<file path="src/rtl/barrett_feeder.sv">
// rtl/barrett_feeder.sv - operand-pair FIFO and two-stage multiplier feeding a Barrett reducer
// Optional macro BARRETT_FEEDER_PASSTHRU_EN adds passthru_i; such entries issue {a,b} unmultiplied.
module barrett_feeder #(
   parameter int DATA_LENGTH = 64,
   parameter int FIFO_DEPTH  = 8
) (
   input  logic                             CLK_pci_sys_clk_p,
   input  logic                             rst_ni,
   input  logic [DATA_LENGTH/2-1:0]         a_i,
   input  logic [DATA_LENGTH/2-1:0]         b_i,
   input  logic                             in_valid_i,
   output logic                             in_ready_o,
   input  logic                             en_i,
   input  logic                             flush_i,
`ifdef BARRETT_FEEDER_PASSTHRU_EN
   input  logic                             passthru_i,
`endif
   output logic [DATA_LENGTH-1:0]           x_o,
   output logic                             start_o,
   output logic [$clog2(FIFO_DEPTH+1)-1:0]  count_o,
   output logic                             busy_o
);

   localparam int HW = DATA_LENGTH / 2;
   localparam int PW = $clog2(FIFO_DEPTH);
   localparam int CW = $clog2(FIFO_DEPTH + 1);
`ifdef BARRETT_FEEDER_PASSTHRU_EN
   localparam int EW = DATA_LENGTH + 1;
`else
   localparam int EW = DATA_LENGTH;
`endif

   logic [EW-1:0]          mem_q [FIFO_DEPTH];
   logic [EW-1:0]          mem_d [FIFO_DEPTH];
   logic [PW-1:0]          wr_ptr_q, wr_ptr_d;
   logic [PW-1:0]          rd_ptr_q, rd_ptr_d;
   logic [CW-1:0]          count_q, count_d;
   logic                   s1_valid_q, s1_valid_d;
   logic [EW-1:0]          s1_entry_q, s1_entry_d;
   logic                   s2_valid_q, s2_valid_d;
   logic [DATA_LENGTH-1:0] x_q, x_d;

   logic                   push;
   logic                   pop;
   logic [EW-1:0]          entry_in;
   logic [DATA_LENGTH-1:0] s1_product;
   logic [DATA_LENGTH-1:0] s1_result;

   // The low DATA_LENGTH bits of an entry are {a, b}, which is also the passthrough word.
`ifdef BARRETT_FEEDER_PASSTHRU_EN
   assign entry_in  = {passthru_i, a_i, b_i};
`else
   assign entry_in  = {a_i, b_i};
`endif

   assign s1_product = DATA_LENGTH'(s1_entry_q[DATA_LENGTH-1:HW]) * DATA_LENGTH'(s1_entry_q[HW-1:0]);

`ifdef BARRETT_FEEDER_PASSTHRU_EN
   assign s1_result = s1_entry_q[EW-1] ? s1_entry_q[DATA_LENGTH-1:0] : s1_product;
`else
   assign s1_result = s1_product;
`endif

   // A full FIFO refuses a push even when a pop frees a slot on the same edge.
   assign push = in_valid_i && (count_q != CW'(FIFO_DEPTH));
   assign pop  = (count_q != '0) && en_i;

   always_comb begin
      mem_d      = mem_q;
      wr_ptr_d   = wr_ptr_q;
      rd_ptr_d   = rd_ptr_q;
      count_d    = count_q;
      s1_valid_d = s1_valid_q;
      s1_entry_d = s1_entry_q;
      s2_valid_d = s2_valid_q;
      x_d        = x_q;
      if (flush_i) begin
         wr_ptr_d   = '0;
         rd_ptr_d   = '0;
         count_d    = '0;
         s1_valid_d = 1'b0;
         s2_valid_d = 1'b0;
      end else begin
         if (push) begin
            mem_d[wr_ptr_q] = entry_in;
            wr_ptr_d        = wr_ptr_q + PW'(1);
         end
         if (pop) begin
            s1_entry_d = mem_q[rd_ptr_q];
            rd_ptr_d   = rd_ptr_q + PW'(1);
         end
         s1_valid_d = pop;
         s2_valid_d = s1_valid_q;
         if (s1_valid_q) begin
            x_d = s1_result;
         end
         case ({push, pop})
            2'b10:   count_d = count_q + CW'(1);
            2'b01:   count_d = count_q - CW'(1);
            default: count_d = count_q;
         endcase
      end
   end

   always_ff @(posedge CLK_pci_sys_clk_p) begin
      if (!rst_ni) begin
         wr_ptr_q   <= '0;
         rd_ptr_q   <= '0;
         count_q    <= '0;
         s1_valid_q <= 1'b0;
         s1_entry_q <= '0;
         s2_valid_q <= 1'b0;
         x_q        <= '0;
      end else begin
         wr_ptr_q   <= wr_ptr_d;
         rd_ptr_q   <= rd_ptr_d;
         count_q    <= count_d;
         s1_valid_q <= s1_valid_d;
         s1_entry_q <= s1_entry_d;
         s2_valid_q <= s2_valid_d;
         x_q        <= x_d;
      end
   end

   // Storage needs no reset; occupancy is tracked by the pointers and count alone.
   always_ff @(posedge CLK_pci_sys_clk_p) begin
      mem_q <= mem_d;
   end

   assign in_ready_o = (count_q != CW'(FIFO_DEPTH));
   assign x_o        = x_q;
   assign start_o    = s2_valid_q;
   assign count_o    = count_q;
   assign busy_o     = (count_q != '0) || s1_valid_q || s2_valid_q;

endmodule

</file>
<file path="config.mk">
export PLATFORM = asap7
export DESIGN_NAME = barrett_feeder
export DESIGN_NICKNAME = d
export VERILOG_FILES = /design/src/rtl/barrett_feeder.sv
export SDC_FILE = /design/constraint.sdc
export NUM_CORES = 2
export LEC_CHECK = 0
export BUFFER_PORTS_ARGS = -buffer_cell BUFx2_ASAP7_75t_R
export CAP_MARGIN = 20
export CORE_AREA = 1 1 31.5 54.5
export CORNER = TC
export DETAILED_ROUTE_END_ITERATION = 16
export DIE_AREA = 0 0 32.5 55.5
export PLACE_DENSITY = 0.76
export SYNTH_ARGS = -nofsm -noshare
export SYNTH_HDL_FRONTEND = slang
export SYNTH_SLANG_ARGS = --single-unit
</file>
<file path="constraint.sdc">
# times in ps, capacitances in fF
create_clock -name CLK_pci_sys_clk_p -period 1026 [get_ports CLK_pci_sys_clk_p]
set_input_delay 153.9 -clock CLK_pci_sys_clk_p [delete_from_list [all_inputs] [get_ports CLK_pci_sys_clk_p]]
set_output_delay 153.9 -clock CLK_pci_sys_clk_p [all_outputs]
set_load 2 [all_outputs]
</file>
<file path="asap7_excerpts/config.mk">
# From asap7/config.mk (excerpt)
# The design's config.mk overrides what is set with ?=.
export DONT_USE_CELLS          = *x1p*_ASAP7* *xp*_ASAP7*
export DONT_USE_CELLS          += SDF* ICG*
export IO_PLACER_H             ?= M4
export IO_PLACER_V             ?= M5
export MIN_ROUTING_LAYER       ?= M2
export MIN_CLK_ROUTING_LAYER   ?= M4
export MAX_ROUTING_LAYER       ?= M7
</file>
<file path="asap7_excerpts/tech.lef">
# From asap7/lef/asap7_tech_1x_201209.lef (excerpt)
LAYER M2
  TYPE ROUTING ;
  DIRECTION HORIZONTAL ;
  WIDTH 0.018 ;
  PITCH 0.045 0.036 ;
END M2
LAYER M3
  TYPE ROUTING ;
  DIRECTION VERTICAL ;
  PITCH 0.036 ;
  WIDTH 0.018 ;
END M3
LAYER M4
  TYPE ROUTING ;
  DIRECTION HORIZONTAL ;
  PITCH 0.048 ;
  WIDTH 0.024 ;
END M4
LAYER M5
  TYPE ROUTING ;
  DIRECTION VERTICAL ;
  PITCH 0.048 ;
  WIDTH 0.024 ;
END M5
LAYER M6
  TYPE ROUTING ;
  DIRECTION HORIZONTAL ;
  PITCH 0.064 ;
  WIDTH 0.032 ;
END M6
LAYER M7
  TYPE ROUTING ;
  DIRECTION VERTICAL ;
  PITCH 0.064 ;
  WIDTH 0.032 ;
  TYPE ROUTING ;
  DIRECTION VERTICAL ;
END M7
# From asap7/lef/asap7sc7p5t_28_R_1x_220121a.lef (excerpt)
SITE asap7sc7p5t
  CLASS CORE ;
  SIZE 0.054 BY 0.270 ;
END asap7sc7p5t
</file>
<file path="asap7_excerpts/setRC.tcl">
# From asap7/setRC.tcl (excerpt)
# Resistance in kohm and capacitance in fF, per um of wire. Final timing uses extracted values instead.
set_layer_rc -layer M2 -resistance 4.62311E-02 -capacitance 1.84542E-01
set_layer_rc -layer M3 -resistance 3.63251E-02 -capacitance 1.53955E-01
set_layer_rc -layer M4 -resistance 2.03083E-02 -capacitance 1.89434E-01
set_layer_rc -layer M5 -resistance 1.93005E-02 -capacitance 1.71593E-01
set_layer_rc -layer M6 -resistance 1.18619E-02 -capacitance 1.76146E-01
set_layer_rc -layer M7 -resistance 1.25311E-02 -capacitance 1.47030E-01
set_wire_rc -signal -resistance 3.23151E-02 -capacitance 1.73323E-01
set_wire_rc -clock -resistance 5.13971E-02 -capacitance 1.44549E-01
</file>
<file path="asap7_excerpts/cells.lib">
/* Excerpt of the cell library that the flow read, with its values unchanged. Cells: for some kinds
   of gate, the type with the most instances after synthesis. It also covers part of the worst setup
   path after synthesis. Some of that path's arcs have their delay table, with only the index points
   near the path's slews and loads. Of an arc's conditions, only those that set its delay on the
   path are kept. Units and nominal conditions, the same in each file, are given once. Other cells,
   attributes and tables are omitted. */
/* asap7/lib/NLDM/asap7sc7p5t_AO_RVT_TT_nldm_211120.lib.gz */
library (asap7sc7p5t_AO_RVT_TT_nldm_211120) {
  delay_model : table_lookup;
  capacitive_load_unit (1,ff);
  leakage_power_unit : "1pW";
  time_unit : "1ps";
  voltage_unit : "1V";
  input_threshold_pct_fall : 50;
  input_threshold_pct_rise : 50;
  nom_temperature : 25;
  nom_voltage : 0.7;
  output_threshold_pct_fall : 50;
  output_threshold_pct_rise : 50;
  slew_lower_threshold_pct_fall : 10;
  slew_lower_threshold_pct_rise : 10;
  slew_upper_threshold_pct_fall : 90;
  slew_upper_threshold_pct_rise : 90;
  operating_conditions (PVT_0P7V_25C) {
    process : 1;
    temperature : 25;
    voltage : 0.7;
  }
  lu_table_template (delay_template_7x7_x1) {
    variable_1 : input_net_transition;
    variable_2 : total_output_net_capacitance;
  }
  cell (AO221x1_ASAP7_75t_R) {
    area : 0.1458;
    pin (Y) {
      direction : output;
      function : "(A1 * A2) + (B1 * B2) + (C)";
      timing () {
        related_pin : "B2";
        timing_sense : positive_unate;
        timing_type : combinational;
        when : "(A1 * !A2 * B1 * !C)";
        cell_fall (delay_template_7x7_x1) {
          index_1 ("20, 40, 80");
          index_2 ("0.72, 1.44");
          values ( \
            "31.5795, 35.1808", \
            "37.4511, 41.0643", \
            "46.1815, 49.9456" \
          );
        }
      }
    }
    pin (A1) {
      direction : input;
      capacitance : 0.47191;
    }
    pin (A2) {
      direction : input;
      capacitance : 0.437606;
    }
    pin (B1) {
      direction : input;
      capacitance : 0.517836;
    }
    pin (B2) {
      direction : input;
      capacitance : 0.484954;
    }
    pin (C) {
      direction : input;
      capacitance : 0.481658;
    }
  }
}
/* asap7/lib/NLDM/asap7sc7p5t_INVBUF_RVT_TT_nldm_220122.lib.gz */
library (asap7sc7p5t_INVBUF_RVT_TT_nldm_211120) {
  lu_table_template (delay_template_7x7_x1) {
    variable_1 : input_net_transition;
    variable_2 : total_output_net_capacitance;
  }
  cell (BUFx2_ASAP7_75t_R) {
    area : 0.0729;
    pin (Y) {
      direction : output;
      function : "A";
      timing () {
        related_pin : "A";
        timing_sense : positive_unate;
        timing_type : combinational;
        cell_rise (delay_template_7x7_x1) {
          index_1 ("10, 20, 40, 80");
          index_2 ("5.76, 11.52");
          values ( \
            "28.3809, 39.8884", \
            "31.5351, 43.0399", \
            "37.1229, 48.6769", \
            "44.615, 56.2311" \
          );
        }
      }
    }
    pin (A) {
      direction : input;
      capacitance : 0.534279;
    }
  }
  cell (INVx1_ASAP7_75t_R) {
    area : 0.04374;
    leakage_power () {
      value : 51.1588;
    }
    pin (Y) {
      direction : output;
      function : "!A";
      timing () {
        related_pin : "A";
        timing_sense : negative_unate;
        timing_type : combinational;
        cell_fall (delay_template_7x7_x1) {
          index_1 ("20, 40, 80");
          index_2 ("1.44, 2.88, 5.76");
          values ( \
            "13.3743, 18.4017, 27.697", \
            "17.8226, 24.5832, 35.049", \
            "23.7179, 33.1966, 47.1425" \
          );
        }
      }
    }
    pin (A) {
      direction : input;
      capacitance : 0.619928;
    }
  }
}
/* asap7/lib/NLDM/asap7sc7p5t_OA_RVT_TT_nldm_211120.lib.gz */
library (asap7sc7p5t_OA_RVT_TT_nldm_211120) {
  lu_table_template (delay_template_7x7_x1) {
    variable_1 : input_net_transition;
    variable_2 : total_output_net_capacitance;
  }
  cell (OA211x2_ASAP7_75t_R) {
    area : 0.11664;
    pin (Y) {
      direction : output;
      function : "(A1 * B * C) + (A2 * B * C)";
      timing () {
        related_pin : "C";
        timing_sense : positive_unate;
        timing_type : combinational;
        when : "(A1 * A2 * B)";
        cell_fall (delay_template_7x7_x1) {
          index_1 ("10, 20");
          index_2 ("1.44, 2.88");
          values ( \
            "38.6479, 42.7264", \
            "42.104, 46.1781" \
          );
        }
      }
    }
    pin (A1) {
      direction : input;
      capacitance : 0.488092;
    }
    pin (A2) {
      direction : input;
      capacitance : 0.516908;
    }
    pin (B) {
      direction : input;
      capacitance : 0.393812;
    }
    pin (C) {
      direction : input;
      capacitance : 0.404454;
    }
  }
}
/* asap7/lib/NLDM/asap7sc7p5t_SEQ_RVT_TT_nldm_220123.lib */
library (asap7sc7p5t_SEQ_RVT_TT_nldm_220123) {
  lu_table_template (delay_template_7x7) {
    variable_1 : input_net_transition;
    variable_2 : total_output_net_capacitance;
  }
  cell (DFFHQNx1_ASAP7_75t_R) {
    area : 0.2916;
    leakage_power () {
      value : 229.737;
    }
    pin (QN) {
      direction : output;
      function : "IQN";
      timing () {
        related_pin : "CLK";
        timing_sense : non_unate;
        timing_type : rising_edge;
        cell_rise (delay_template_7x7) {
          index_1 ("5, 10");
          index_2 ("2.88, 5.76");
          values ( \
            "59.6949, 73.0025", \
            "61.4278, 74.7336" \
          );
        }
      }
    }
    pin (CLK) {
      direction : input;
      capacitance : 0.474736;
    }
    pin (D) {
      direction : input;
      capacitance : 0.558822;
    }
    ff (IQN,IQNN) {
      clocked_on : "CLK";
      next_state : "!D";
    }
  }
}
/* asap7/lib/NLDM/asap7sc7p5t_SIMPLE_RVT_TT_nldm_211120.lib.gz */
library (asap7sc7p5t_SIMPLE_RVT_TT_nldm_211120) {
  lu_table_template (delay_template_7x7_x1) {
    variable_1 : input_net_transition;
    variable_2 : total_output_net_capacitance;
  }
  cell (FAx1_ASAP7_75t_R) {
    area : 0.20412;
    leakage_power () {
      value : 212.189;
    }
    pin (CON) {
      direction : output;
      function : "(!A * !B) + (!A * !CI) + (!B * !CI)";
    }
    pin (SN) {
      direction : output;
      function : "(A * B * !CI) + (A * !B * CI) + (!A * B * CI) + (!A * !B * !CI)";
    }
    pin (A) {
      direction : input;
      capacitance : 1.82696;
    }
    pin (B) {
      direction : input;
      capacitance : 1.99671;
    }
    pin (CI) {
      direction : input;
      capacitance : 1.49446;
    }
  }
  cell (NAND2x1_ASAP7_75t_R) {
    area : 0.08748;
    pin (Y) {
      direction : output;
      function : "(!A) + (!B)";
      timing () {
        related_pin : "A";
        timing_sense : negative_unate;
        timing_type : combinational;
        cell_fall (delay_template_7x7_x1) {
          index_1 ("10, 20, 40");
          index_2 ("0.72, 1.44, 2.88, 5.76");
          values ( \
            "8.81233, 10.9406, 15.108, 23.3538", \
            "10.6367, 13.1409, 17.5877, 25.8649", \
            "13.2224, 16.3091, 21.5071, 30.6774" \
          );
        }
      }
    }
    pin (A) {
      direction : input;
      capacitance : 0.990183;
    }
    pin (B) {
      direction : input;
      capacitance : 0.990331;
    }
  }
  cell (NOR2x1_ASAP7_75t_R) {
    area : 0.08748;
    leakage_power () {
      value : 82.0628;
    }
    pin (Y) {
      direction : output;
      function : "(!A * !B)";
      timing () {
        related_pin : "B";
        timing_sense : negative_unate;
        timing_type : combinational;
        cell_fall (delay_template_7x7_x1) {
          index_1 ("40, 80, 160");
          index_2 ("0.72, 1.44, 2.88");
          values ( \
            "15.2783, 19.5744, 26.2043", \
            "20.1884, 25.9605, 35.1044", \
            "26.9752, 34.8514, 47.2917" \
          );
        }
      }
    }
    pin (A) {
      direction : input;
      capacitance : 1.00136;
    }
    pin (B) {
      direction : input;
      capacitance : 1.01718;
    }
  }
}
</file>
# Cells and area after synthesis, for the excerpt's cell types
# synth_cell_usage
lib_cell,n,area_um2
INVx1,1986,86.868
NOR2x1,1533,134.107
FAx1,885,180.646
DFFHQNx1,652,190.123
BUFx2,525,38.272
OA211x2,409,47.706
NAND2x1,370,32.368
AO221x1,7,1.021
types not in the excerpt (30),1692,178.051
total,8059,889.161

# Worst setup path after synthesis, arc by arc
# No wires, ideal clock.
# synth_path_start
path_type,flip-flop to flip-flop
launch_clk_at_ps,0.0
# synth_path_arcs
lib_cell,pins,edges,input_transition_ps,fanout,load_cap_fF,cell_delay_ps,t_out_ps
DFFHQNx1,CLK -> QN,rise -> rise,0.0,7,4.21,64.1,64.1
BUFx2,A -> Y,rise -> rise,48.0,10,8.30,43.7,107.8
BUFx2,A -> Y,rise -> rise,40.4,10,6.79,39.3,147.1
BUFx2,A -> Y,rise -> rise,33.8,10,7.64,39.2,186.3
BUFx2,A -> Y,rise -> rise,37.3,10,9.70,44.3,230.5
NOR2x1,B -> Y,rise -> fall,46.2,1,1.49,20.8,251.3
FAx1,CI -> SN,fall -> rise,23.8,1,0.62,37.9,289.2
INVx1,A -> Y,rise -> fall,35.1,1,2.00,19.2,308.4
FAx1,B -> CON,fall -> rise,21.5,1,0.62,24.8,333.2
INVx1,A -> Y,rise -> fall,33.5,1,1.49,16.6,349.8
FAx1,CI -> SN,fall -> fall,18.1,1,0.62,38.5,388.3
INVx1,A -> Y,fall -> rise,25.2,1,2.00,19.1,407.4
[... 6 more ...],-,-,-,-,-,-,-
XOR2x2,B -> Y,fall -> rise,88.6,3,2.40,55.8,783.3
NAND2x1,A -> Y,rise -> fall,18.9,5,2.87,17.3,800.6
OA21x2,A2 -> Y,fall -> fall,22.9,2,1.15,28.4,829.0
OA21x2,A2 -> Y,fall -> fall,10.5,2,1.14,24.5,853.6
OR3x1,C -> Y,fall -> fall,10.4,1,0.39,27.5,881.0
OA211x2,B -> Y,fall -> fall,9.8,1,1.25,36.2,917.3
OAI21x1,B -> Y,fall -> rise,14.9,3,2.08,12.2,929.5
AO21x2,A1 -> Y,rise -> rise,27.7,4,3.36,29.9,959.3
AO211x2,A1 -> Y,rise -> rise,20.3,3,2.37,34.2,993.5
AOI221x1,A2 -> Y,rise -> fall,17.2,5,3.91,37.1,1030.6
AO221x1,B2 -> Y,fall -> fall,61.4,1,0.40,40.5,1071.1
OA211x2,C -> Y,fall -> fall,11.1,1,0.56,36.5,1107.6
# synth_path_end
arrival_ps,1107.6
required_time_ps,1019.2
setup_slack_ps,-88.4

==> results.sh <==
export IMPL_status="finished, violations left"
export IMPL_violations="slew limit, setup timing"
export IMPL_placedCellCount=8657
export IMPL_startpoint_type="register"
export IMPL_synth_top_area_cell="DFFHQNx1"
export IMPL_nets=9276
export IMPL_cts_buffer_depth=3
export IMPL_slew_headroom_pct=-24.1
export IMPL_netlist_area_um2=889
export IMPL_synth_seq_cells=652
export IMPL_synth_compound_area_share_pct=13.9
export IMPL_drc=0
export IMPL_synth_area_leaders="DFFHQNx1 21%, FAx1 20%, NOR2x1 15%, INVx1 9.8%, AO21x1 6.2%"
export IMPL_root_buffer="BUFx16f"
export IMPL_ir_worst_vdd_v=0.00203
export IMPL_synthTopCellsByCount="1986 x INVx1, 1533 x NOR2x1, 885 x FAx1"
export IMPL_die_y_um=55.5
export IMPL_path_class="reg2reg"
export IMPL_tightest_slew_ps=397
export IMPL_groute_layer_m4_usage_pct=2.03
export IMPL_synth_simple_gate_area_share_pct=24.1
export IMPL_port_buffer_count=139
export IMPL_cts_buffers=34
export IMPL_place_ws_ps=-67.7
export IMPL_fp_row_count=197
export IMPL_cts_tree="built"
export IMPL_synth_cell_type_count=38
export IMPL_firstDrtPassIters=7
export IMPL_synth_xor_xnor_area_share_pct=5.29
export IMPL_overflow=0
export IMPL_period_minus_slack_ps=1074
export IMPL_worst_path_max_fanout=23
export IMPL_hold_buffers=0
export IMPL_synth_seq_area_share_pct=21.4
export IMPL_cp_slowest_stage_delay_ps=84
export IMPL_crit_required_ps=1102
export IMPL_instances_no_fill=8837
export IMPL_path_clk_slew_ps=18
export IMPL_yosysWarnings=1
export IMPL_routed_wl_um=20800
export IMPL_clock_skew_ps=15.2
export IMPL_wl_per_cell_um=2.36
export IMPL_layout_drive_gt1_share_pct=24.1
export IMPL_synth_comb_area_leader="simple AND/OR/NAND/NOR gates"
export IMPL_p_int_mw=1.50
export IMPL_vias=61719
export IMPL_synth_flop_cell="DFFHQNx1"
export IMPL_synth_nets=9013
export IMPL_power_frac_comb_pct=27.8
export IMPL_htreeDepth=2
export IMPL_power_mw=2.16
export IMPL_rsz0062_at_grt="yes"
export IMPL_clock_fmax_mhz=931
export IMPL_pin_count=140
export IMPL_vias_per_cell=6.98
export IMPL_fin_hold_ws_ps=69.7
export IMPL_routabilityCongestion=0.658
export IMPL_dp_hpwl_um=16600
export IMPL_clock_latency_ps=94
export IMPL_initial_core_util_pct=54.9
export IMPL_fill_cells=7989
export IMPL_drtAntennaViolNets=0
export IMPL_avgSynthCellArea_um2=0.110
export IMPL_syn_to_final_growth_pct=8.01
export IMPL_diodes=0
export IMPL_timing_final_ws_setup_ps=-48.2
export IMPL_synthArstFlopShare_pct=0
export IMPL_drtIter0Drc=1538
export IMPL_yosysTopAreaCellShare_pct=21.4
export IMPL_arrival_ps=1150
export IMPL_dieArea_mm2=0.00180
export IMPL_synth_most_common_cell="INVx1"
export IMPL_synth_adder_area_share_pct=21.3
export IMPL_setup_tns_ps=-519
export IMPL_cts_sinks=652
export IMPL_power_density_mw_per_mm2=2240
export IMPL_p_sw_share_pct=30.6
export IMPL_grt_pass1_wl_um=31900
export IMPL_pwr_share_clk_pct=29.7
export IMPL_finalCritPeriodShare_pct=105
export IMPL_grtUsagem3_pct=34.0
export IMPL_core_area_mm2=0.00162
export IMPL_min_path_type="reg2reg"
export IMPL_setup_violations=22
export IMPL_pwr_share_seq_pct=42.5
export IMPL_grt_total_usage_pct=13.8
export IMPL_grt_pass1_vias=60877
export IMPL_grt_busiest_layer="M3"
export IMPL_grt_util_m2_pct=24.4
export IMPL_p_sw_mw=0.659
export IMPL_die_w_um=32.5
export IMPL_p_leak_nw=1000
export IMPL_syn_instance_count=8059
export IMPL_cpMaxStageDelayCell="FAx1"
export IMPL_hold_viol=0
export IMPL_grt_start_max_net_pins=137
export IMPL_max_cap_violations=0
export IMPL_slew_violations=64
export IMPL_end_kind="register"
-- power by group through the flow --
stage / registers, mW / clock network (mW) / logic [mW]
floorplan: 0.929 / 0 / 0.454
global placement: 0.941 / 0 / 0.565
detailed placement: 0.942 / 0 / 0.571
CTS: 0.917 / 0.643 / 0.588
global route: 0.917 / 0.664 / 0.622
finish: 0.915 / 0.641 / 0.599
-- layout by cell type (no fill, tap or decap), types with 65 or more instances in the layout --
master    instances
BUFx3           464
XOR2x2          130
INVx1          1975
DFFHQNx1        615
NAND2x1         366
AO21x1          629
NOR2x1         1513
OR3x1           200
OA21x2           96
BUFx6f          123
OR2x2           165
BUFx2           143
FAx1            885
AND2x2           78
XNOR2x2         161
MAJx2            65
OA211x2         409
-- layer usage --
layer,vias to the layer above,routed length [µm]
M7,-,36
M1,22502,-
M3,3518,12200
M5,12,1360
M4,612,1770
M2,35067,5450
M6,8,4
-- worst paths after layout --
check                                    start      end  slack (ps)  depth (start not counted)
worst max-delay path            s1_entry_q[60]  x_o[58]         -48                         28
worst min-delay path                   x_o[47]  x_o[47]          70                          2
worst max register to register  s1_entry_q[60]  x_o[58]         -48                         28
worst min register to register         x_o[47]  x_o[47]          70                          2
-- cells by family after synthesis --
group / count (synthesis)
buf+inv: 2513
simple gates: 2437
compound gates: 1214
fa+ha+maj: 950
flops: 652
xor+xnor: 293
-- flip-flops by register name, indices dropped and copies added, names as in the netlist --
name        flops
s1_entry_q     64
x_o            64
start_o         1
count_o         4
s1_valid_q      1
wr_ptr_q        3
rd_ptr_q        3
mem_q         512
-- worst max-delay path, delay by kind of cell, from the launching register on --
family | cells | cell delay [ps]
compound gates | 4 | 114
xor+xnor | 2 | 74
fa+ha+maj | 7 | 402
buf+inv | 11 | 287
flops | 1 | 69
simple gates | 4 | 100
-- what timing repair did --
item / CTS / global route
setup buffers: 66 / 58
cloned: 0 / 1
pin swaps: 178 / 158
gates resized for setup: 71 / 42
endpoints found under the setup margin: 32 / 35
-- cell type report --
class                      instances  area [µm²]  share of cell area [%]
sequential                       652         191                    19.9
clock buffer                      46        15.9                    1.66
tap                              493        14.4                    1.50
timing repair buffer             754        73.4                    7.64
inverter                        1986        87.1                    9.07
clock inverter                    12        2.97                   0.310
multi-input combinational       4894         576                    60.0
-- metrics by stage --
| step | utilization (%) | instance area [µm²] |
|---|---|---|
| final | 59.3 | 960 |
| after detailed placement | 57.1 | 926 |
| after CTS | 58.8 | 953 |
| after floorplan | - | 891 |
| after global placement | 57.1 | 926 |
| after global routing | 59.3 | 960 |
(Power assumes the default switching activity.)
